<file path="src/rtl/led_heartbeat_seq.sv">
// Heartbeat LED sequencer: one LED (or all, mode 3) blinks BEATS times per step, then the step advances.
// Define HB_PWM_EN to add a duty input that PWM-dims the on-phases.
module led_heartbeat_seq #(
  parameter int N_LED  = 8,
  parameter int PERIOD = 240000,
  parameter int BEATS  = 2,
  parameter int CNT_W  = 32,
  localparam int IDX_W = (N_LED > 1) ? $clog2(N_LED) : 1
) (
  input  logic             clk,
  input  logic             rst_n,
  input  logic             en,
  input  logic [1:0]       mode,
`ifdef HB_PWM_EN
  input  logic [7:0]       duty,
`endif
  output logic [N_LED-1:0] led_out,
  output logic [IDX_W-1:0] cur_idx,
  output logic             step_done
);

  localparam int PHASE = PERIOD / (2 * BEATS);
  localparam logic [CNT_W-1:0] CNT_LAST   = CNT_W'(PHASE - 1);
  localparam logic [CNT_W-1:0] PHASE_LAST = CNT_W'(2 * BEATS - 1);
  localparam logic [IDX_W-1:0] IDX_LAST   = IDX_W'(N_LED - 1);
  localparam logic [IDX_W-1:0] IDX_ZERO   = '0;

  typedef enum logic [1:0] {
    MODE_UP   = 2'd0,
    MODE_DOWN = 2'd1,
    MODE_PING = 2'd2,
    MODE_ALL  = 2'd3
  } mode_e;

  typedef enum logic {
    DIR_UP   = 1'b0,
    DIR_DOWN = 1'b1
  } dir_e;

  logic [CNT_W-1:0] phase_cnt, phase_cnt_nxt;
  logic [CNT_W-1:0] phase_idx, phase_idx_nxt;
  logic [IDX_W-1:0] idx_nxt, adv_idx;
  dir_e             dir_q, dir_nxt, adv_dir;
  mode_e            mode_q, mode_nxt, eff_mode;
  logic             en_q;
  logic             starting, cnt_wrap, step_end, move_up;
  logic [N_LED-1:0] led_nxt, onehot, pattern;
  logic             pwm_on;

`ifdef HB_PWM_EN
  logic [7:0] pwm_cnt;

  always_ff @(posedge clk or negedge rst_n) begin
    if (!rst_n) pwm_cnt <= '0;
    else        pwm_cnt <= pwm_cnt + 8'd1;
  end

  assign pwm_on = (pwm_cnt < duty);
`else
  assign pwm_on = 1'b1;
`endif

  // A rising en starts a fresh step whose mode is taken straight from the input.
  always_comb begin
    starting = en && !en_q;
    eff_mode = starting ? mode_e'(mode) : mode_q;
    cnt_wrap = (phase_cnt == CNT_LAST);
    step_end = en && cnt_wrap && (phase_idx == PHASE_LAST);
  end

  assign step_done = step_end;

  always_comb begin
    onehot = '0;
    for (int i = 0; i < N_LED; i++) begin
      onehot[i] = (cur_idx == IDX_W'(i));
    end
    pattern = (eff_mode == MODE_ALL) ? {N_LED{1'b1}} : onehot;
    pattern = pattern & {N_LED{pwm_on}};
  end

  // Index the sequence moves to at the end of the current step; wraps are explicit
  // so N_LED need not be a power of two.
  always_comb begin
    adv_idx = cur_idx;
    adv_dir = dir_q;
    move_up = 1'b0;
    unique case (eff_mode)
      MODE_UP:   adv_idx = (cur_idx == IDX_LAST) ? IDX_ZERO : cur_idx + IDX_W'(1);
      MODE_DOWN: adv_idx = (cur_idx == IDX_ZERO) ? IDX_LAST : cur_idx - IDX_W'(1);
      MODE_PING: begin
        move_up = (dir_q == DIR_UP) ? (cur_idx != IDX_LAST) : (cur_idx == IDX_ZERO);
        if (N_LED > 1) begin
          adv_idx = move_up ? cur_idx + IDX_W'(1) : cur_idx - IDX_W'(1);
          if (adv_idx == IDX_LAST)      adv_dir = DIR_DOWN;
          else if (adv_idx == IDX_ZERO) adv_dir = DIR_UP;
          else                          adv_dir = move_up ? DIR_UP : DIR_DOWN;
        end
      end
      default: adv_idx = cur_idx;
    endcase
  end

  always_comb begin
    phase_cnt_nxt = phase_cnt;
    phase_idx_nxt = phase_idx;
    idx_nxt       = cur_idx;
    dir_nxt       = dir_q;
    mode_nxt      = mode_q;
    led_nxt       = '0;
    if (!en) begin
      phase_cnt_nxt = '0;
      phase_idx_nxt = '0;
    end else begin
      if (starting) begin
        mode_nxt = mode_e'(mode);
        if (mode_nxt == MODE_PING && mode_q != MODE_PING) begin
          dir_nxt = (cur_idx == IDX_LAST) ? DIR_DOWN : DIR_UP;
        end
      end
      led_nxt = (phase_idx[0] == 1'b0) ? pattern : '0;
      if (cnt_wrap) begin
        phase_cnt_nxt = '0;
        phase_idx_nxt = (phase_idx == PHASE_LAST) ? '0 : phase_idx + CNT_W'(1);
      end else begin
        phase_cnt_nxt = phase_cnt + CNT_W'(1);
      end
      // Advance with the mode that governed this step, then adopt the new one.
      if (step_end) begin
        idx_nxt  = adv_idx;
        dir_nxt  = adv_dir;
        mode_nxt = mode_e'(mode);
        if (mode_nxt == MODE_PING && eff_mode != MODE_PING) begin
          dir_nxt = (adv_idx == IDX_LAST) ? DIR_DOWN : DIR_UP;
        end
      end
    end
  end

  always_ff @(posedge clk or negedge rst_n) begin
    if (!rst_n) begin
      phase_cnt <= '0;
      phase_idx <= '0;
      cur_idx   <= '0;
      dir_q     <= DIR_UP;
      mode_q    <= MODE_UP;
      en_q      <= 1'b0;
      led_out   <= '0;
    end else begin
      phase_cnt <= phase_cnt_nxt;
      phase_idx <= phase_idx_nxt;
      cur_idx   <= idx_nxt;
      dir_q     <= dir_nxt;
      mode_q    <= mode_nxt;
      en_q      <= en;
      led_out   <= led_nxt;
    end
  end

endmodule

</file>
<file path="config.mk">
export PLATFORM = asap7
export DESIGN_NAME = led_heartbeat_seq
export DESIGN_NICKNAME = d
export VERILOG_FILES = /design/src/rtl/led_heartbeat_seq.sv
export SDC_FILE = /design/constraint.sdc
export NUM_CORES = 1
export LEC_CHECK = 0
export ABC_AREA = 1
export BUFFER_PORTS_ARGS = -buffer_cell BUFx2_ASAP7_75t_R
export CAP_MARGIN = 20
export CORE_MARGIN = 1
export CORE_UTILIZATION = 57
export CORNER = WC
export DETAILED_ROUTE_END_ITERATION = 10
export PLACE_DENSITY = 0.82
export SLEW_MARGIN = 20
export SYNTH_ARGS = -nofsm -noshare
export SYNTH_HDL_FRONTEND = slang
export SYNTH_SLANG_ARGS = --single-unit
</file>
<file path="constraint.sdc">
# times in ps, capacitances in fF
create_clock -name clk -period 450 [get_ports clk]
set_input_delay 45 -clock clk [delete_from_list [all_inputs] [get_ports clk]]
set_output_delay 45 -clock clk [all_outputs]
set_load 3 [all_outputs]
</file>
Word-level counts from Yosys, hierarchy flattened
Index checks and enable logic that the tools add are counted.
- bits in registers: 79
- input bits: 5
- logic and storage cells: 69
- $add $sub $neg: 4
- equal/unequal tests: 20
- mux-type cells: 25
- reductions and logical operators: 13
- operators by type and width (cell ; number):
    $mux 32 ; 5
    $add 32x1->32 const B ; 2
    $eq 32x16->1 const B ; 1
    $eq 32x2->1 const B ; 1
    $mux 8 ; 3
    $eq 3x3->1 const B ; 6
    $mux 1 ; 11
    $mux 3 ; 3
    $pmux 3 s3 ; 1
    $eq 2x2->1 const B ; 3
    $eq 3x2->1 const B ; 2
    $logic_not 3->1 ; 2
    $logic_and 1x1->1 ; 5
    $mux 2 ; 2
    $ne 2x2->1 const B ; 2
    $reduce_and 4->1 ; 1
    $reduce_bool 2->1 ; 2
    $add 3x1->3 const B ; 1
    $eq 3x1->1 const B ; 1
    $ne 3x1->1 const B ; 1
    $ne 3x3->1 const B ; 1
    $sub 3x1->3 const B ; 1
    $eq 2x1->1 const B ; 1
    $logic_not 2->1 ; 1
    3 further kinds ; 3

Depth between registers and ports, before layout
- depth after elaboration: 9
- depth in mapped cells: 12

Worst setup path before layout
No wires, ideal clock.
- path type: register to register
- start point: register phase_cnt[0]
- end point: register phase_cnt[15]
- library setup time: 34.0 ps
- data arrival time: 439.3 ps
- setup slack: -23.3 ps
- stages on the path, launching flop included: 11
- buffers on the path: 1
- period minus slack after synthesis: 473.3 ps
- cell sequence: DFFASRHQNx1 > NOR2x2 > AND3x4 > INVx4 > NOR2x2 > AND3x4 > NAND2x2 > NAND2x2 > INVx5 > BUFx6f > OA21x2
- cells in the longest elaborated chain, start to end: 3
- ends and longest elaborated chain (element ; line ; text):
    start: declaration ; 40 ; logic [CNT_W-1:0] phase_cnt, phase_cnt_nxt;
    start signal: assignment ; 150 ; phase_cnt <= phase_cnt_nxt;
    $add 32x1->32 / $eq 32x16->1 (equally long branches) ; 126, 67 ;
    $mux 32 * ; 122 ; if (cnt_wrap) begin
    $mux 32 * ; 111 ; if (!en) begin
    net phase_cnt_nxt[15] ; 40 ;
Mark *: on every way through the listed nets, which the timed path passes. The rest lies on a longest branch.
A chain may end at the register's enable or synchronous reset.

Final worst setup path
- start point: register phase_idx[15]
- end point: output step_done
- cells in the longest elaborated chain, start to end: 2
- ends and longest elaborated chain (element ; line ; text):
    start: declaration ; 41 ; logic [CNT_W-1:0] phase_idx, phase_idx_nxt;
    start signal: assignment ; 151 ; phase_idx <= phase_idx_nxt;
    $eq 32x2->1 ; 68 ; step_end = en && cnt_wrap && (phase_idx == PHASE_LAST);
    $logic_and 1x1->1 ; 68 ;
    end: declaration ; 19 ; output logic step_done
No other way between the ends.

==> flow_summary.yaml <==
run_status:
  run_status: "finished with violations"
  violations: "negative setup slack"
logic_synthesis:
  avgSynthCellArea_um2: 0.1320
  synth_largest_area_cell: "DFFASRHQNx1"
  seq_area_frac_synth_pct: 36.90
  synth_area_leaders: "DFFASRHQNx1 37%, NOR2x1 8.1%, NAND2x1 5.4%, OAI21x1 5.3%, AND3x1 5.3%"
  synth-seq-cells: 79
  ys_types: 41
  ys_warn_count: 1
  netlist_area_um2: 81.15
  synth_cells: 615
  synth_top_flop_cell: "DFFASRHQNx1"
  async_flop_share_pct: 100.0
  synth_top_area_share_pct: 36.90
global_route:
  grt.overflow.total: 0
  grt_start_max_net_pins: 34
  grt_pass1_vias: 5767
  grt_first_pass_wirelength_um: 2679
  track_usage_pct: 10.60
sta:
  fmax_mhz: 2077
  slew-limit-headroom_pct: 42.40
  maxSlewViolCount: 0
  tightest_slew_ps: 184.3
  setup_viol: 19
  layout_setup_ws_ps: -31.41
  period_share_pct: 107.0
  fin_skew_ps: 7.905
  hold_violations: 0
  timing.hold.ws_ps: 9.886
  fin_setup_tns_ps: -163.3
  final.min_clock_period_ps: 481.4
  grt_setup_unrepaired: "yes"
clock_network:
  cts_tree: "done"
  h-tree-depth: 3
  clock_latency_ps: 97
  cts_inserted_buffers: 9
  path_clk_slew_ps: 42
  clkSinkCount: 79
  root_buffer: "BUFx4"
  ctsLongestPathBuffers: 2
job:
  drv_cap: 0
worst_hold_path:
  hold_path.class: "in -> reg"
  min_from: "mode[1]"
worst_setup_path:
  critPathKind: "reg -> out"
  end_kind: "primary output"
  crit_required_ps: 405
  start_kind: "flip-flop"
  slowest_stage: "DFFASRHQNx1"
  reg2reg_slack_ps: -21
  crit_chain: "BUFx2 -> AND4x1 -> AND2x2 -> NAND3x1 -> NOR2x1 -> AND2x4 -> BUFx6f"
  crit_start: "phase_idx[15]$_DFFE_PN0P_"
  rr_endpoint: "phase_cnt[25]$_DFF_PN0_"
  cp-endpoint: "step_done"
  worstPathArrival_ps: 436
  crit_path_max_fanout: 6
  slowest_delay_ps: 107
  rr_worst_depth: 11
  worstReg2RegStart: "phase_cnt[1]$_DFF_PN0_"
floorplanning:
  placementRows: 43
  die-area_um2: 194.1
  die_y_um: 13.93
  ios: 17
  start_util_pct: 58.84
  die_w_um: 13.93
  fp.coreArea_um2: 137.9
power_and_ir_drop:
  seq_power_share_pct: 39.5
  p_int_w: 0.0001553
  p_sw_share_pct: 36.50
  pwr-share-comb_pct: 16.8
  ir_drop_mv: 1.804
  switching_power_w: 0.00009003
  p_leak_nw: 1291
  p_per_area_mw_per_mm2: 2416
  clkPwrFrac_pct: 43.7
final_layout:
  fillCellCount: 630
  final_cell_mix: "117 x BUFx2, 79 x INVx1, 79 x DFFASRHQNx1, 79 x TIEHIx1, 67 x NOR2x1"
  area_growth_pct: 25.78
  post-route-util_pct: 74.01
  multi_input_area_um2: 46.51
  drive_gt1_share_pct: 36.42
  seq_area_um2: 29.95
  diodes: 0
  num-nets-final: 843
  final_common_cell: "BUFx2"
placed_design:
  gp_congestion: 0.5530
  port_buffers: 16
  pre_cts_ws_ps: -16.03
  dp_hpwl_um: 1201
drt:
  route.detailed.drc: 0
  wl_um: 1710
  antenna_left: 0
  routed_via_density: 6.850
  routedWlPerCell_um: 1.841
  first_pass_iters: 3
  vias: 6364
  drtIter0Drc: 42
==> final cells by class <==
| type | instances | share of cell area (%) |
|---|---|---|
| clock inverters | 5 | 0.6713 |
| tie cells | 79 | 3.385 |
| flip-flops and latches | 79 | 29.34 |
| inverters | 88 | 4.099 |
| multi-input cells | 423 | 45.56 |
| repair inverters | 3 | 0.2857 |
| well taps | 86 | 2.457 |
| repair buffers | 155 | 12.96 |
| clock buffers | 11 | 1.243 |
==> how the worst min path moves through the flow <==
stage / slack, ps / to / depth (start not counted)
floorplan: 17 / cur_idx[0]$_DFFE_PN0P_ / 0
global placement: 88 / phase_cnt[26]$_DFF_PN0_ / 1
detailed placement: 86 / phase_cnt[25]$_DFF_PN0_ / 1
CTS: 7 / mode_q[1]$_DFFE_PN0P_ / 4
global route: 3 / mode_q[1]$_DFFE_PN0P_ / 4
finish: 10 / mode_q[1]$_DFFE_PN0P_ / 4
==> flip-flops by register name, summed over array words and instances (netlist names) <==
| register | count |
|---|---|
| phase_cnt | 32 |
| phase_idx | 32 |
| led_out | 8 |
| cur_idx | 3 |
| mode_q | 2 |
| dir_q | 1 |
| en_q | 1 |
==> synth_stat cells (5+ instances only) <==
master,count
AOI21x1,20
OR3x1,9
NAND2x2,5
AO21x1,18
AND4x1,38
AND2x2,26
DFFASRHQNx1,79
NOR3x1,7
OAI21x1,37
AND3x1,49
BUFx2,16
XOR2x2,17
NAND3x1,13
NOR2x1,75
INVx1,83
OA21x2,25
NAND2x1,50
==> worst max-delay path, delay by kind of cell, from the launching register on <==
family                 cells  cell delay (ps)
AND/OR/NAND/NOR            5              152
buffers and inverters      2               80
flip-flops                 1              107
==> kinds of logic after synthesis <==
| logic type | after synthesis | synth area share (%) |
|---|---|---|
| AO/OA/AOI/OAI | 113 | 15.47 |
| flip-flops | 79 | 36.90 |
| other | 1 | 0.05390 |
| buffers and inverters | 112 | 8.103 |
| AND/OR/NAND/NOR | 288 | 35.16 |
| XOR/XNOR | 21 | 4.150 |
| adder cells (fa/ha/maj) | 1 | 0.1617 |
==> power by group through the flow <==
stage | Combinational (W) | Clock (W) | Sequential [W]
floorplan | 0.0000279 | 0 | 0.000101
global placement | 0.0000351 | 0 | 0.000101
detailed placement | 0.0000357 | 0 | 0.000101
CTS | 0.0000382 | 0.000108 | 0.0000976
global route | 0.0000436 | 0.000114 | 0.0000976
finish | 0.0000414 | 0.000108 | 0.0000975
==> layer usage <==
metal / wire [um] / vias up / global-route usage (%) / share of wire, %
M1: - / 2395 / - / -
M2: 556 / 3529 / 23.27 / 33
M3: 946 / 403 / 23.56 / 55
M4: 174 / 37 / 1.826 / 10
M5: 32 / 0 / 2.568 / 1.9
M6: 0 / 0 / 0 / 0
M7: 0 / - / 0 / 0
==> timing repair <==
item,CTS,global route
pin swaps,11,18
endpoints found under the hold margin,41,0
endpoints found under the setup margin,25,43
setup buffers,21,31
resized for setup,36,35
gates cloned,2,1
hold buffers,6,0
==> per-stage QoR <==
stage	std cells	area, um2	power (W)
2_1_floorplan	693	85.29	0.0001288
6_report	929	102.1	0.0002466
3_3_place_gp	854	92.60	0.0001357
4_1_cts	899	97.90	0.0002437
5_1_grt	929	102.1	0.0002549
3_5_place_dp	854	92.60	0.0001364
(Power assumes the default switching activity.)
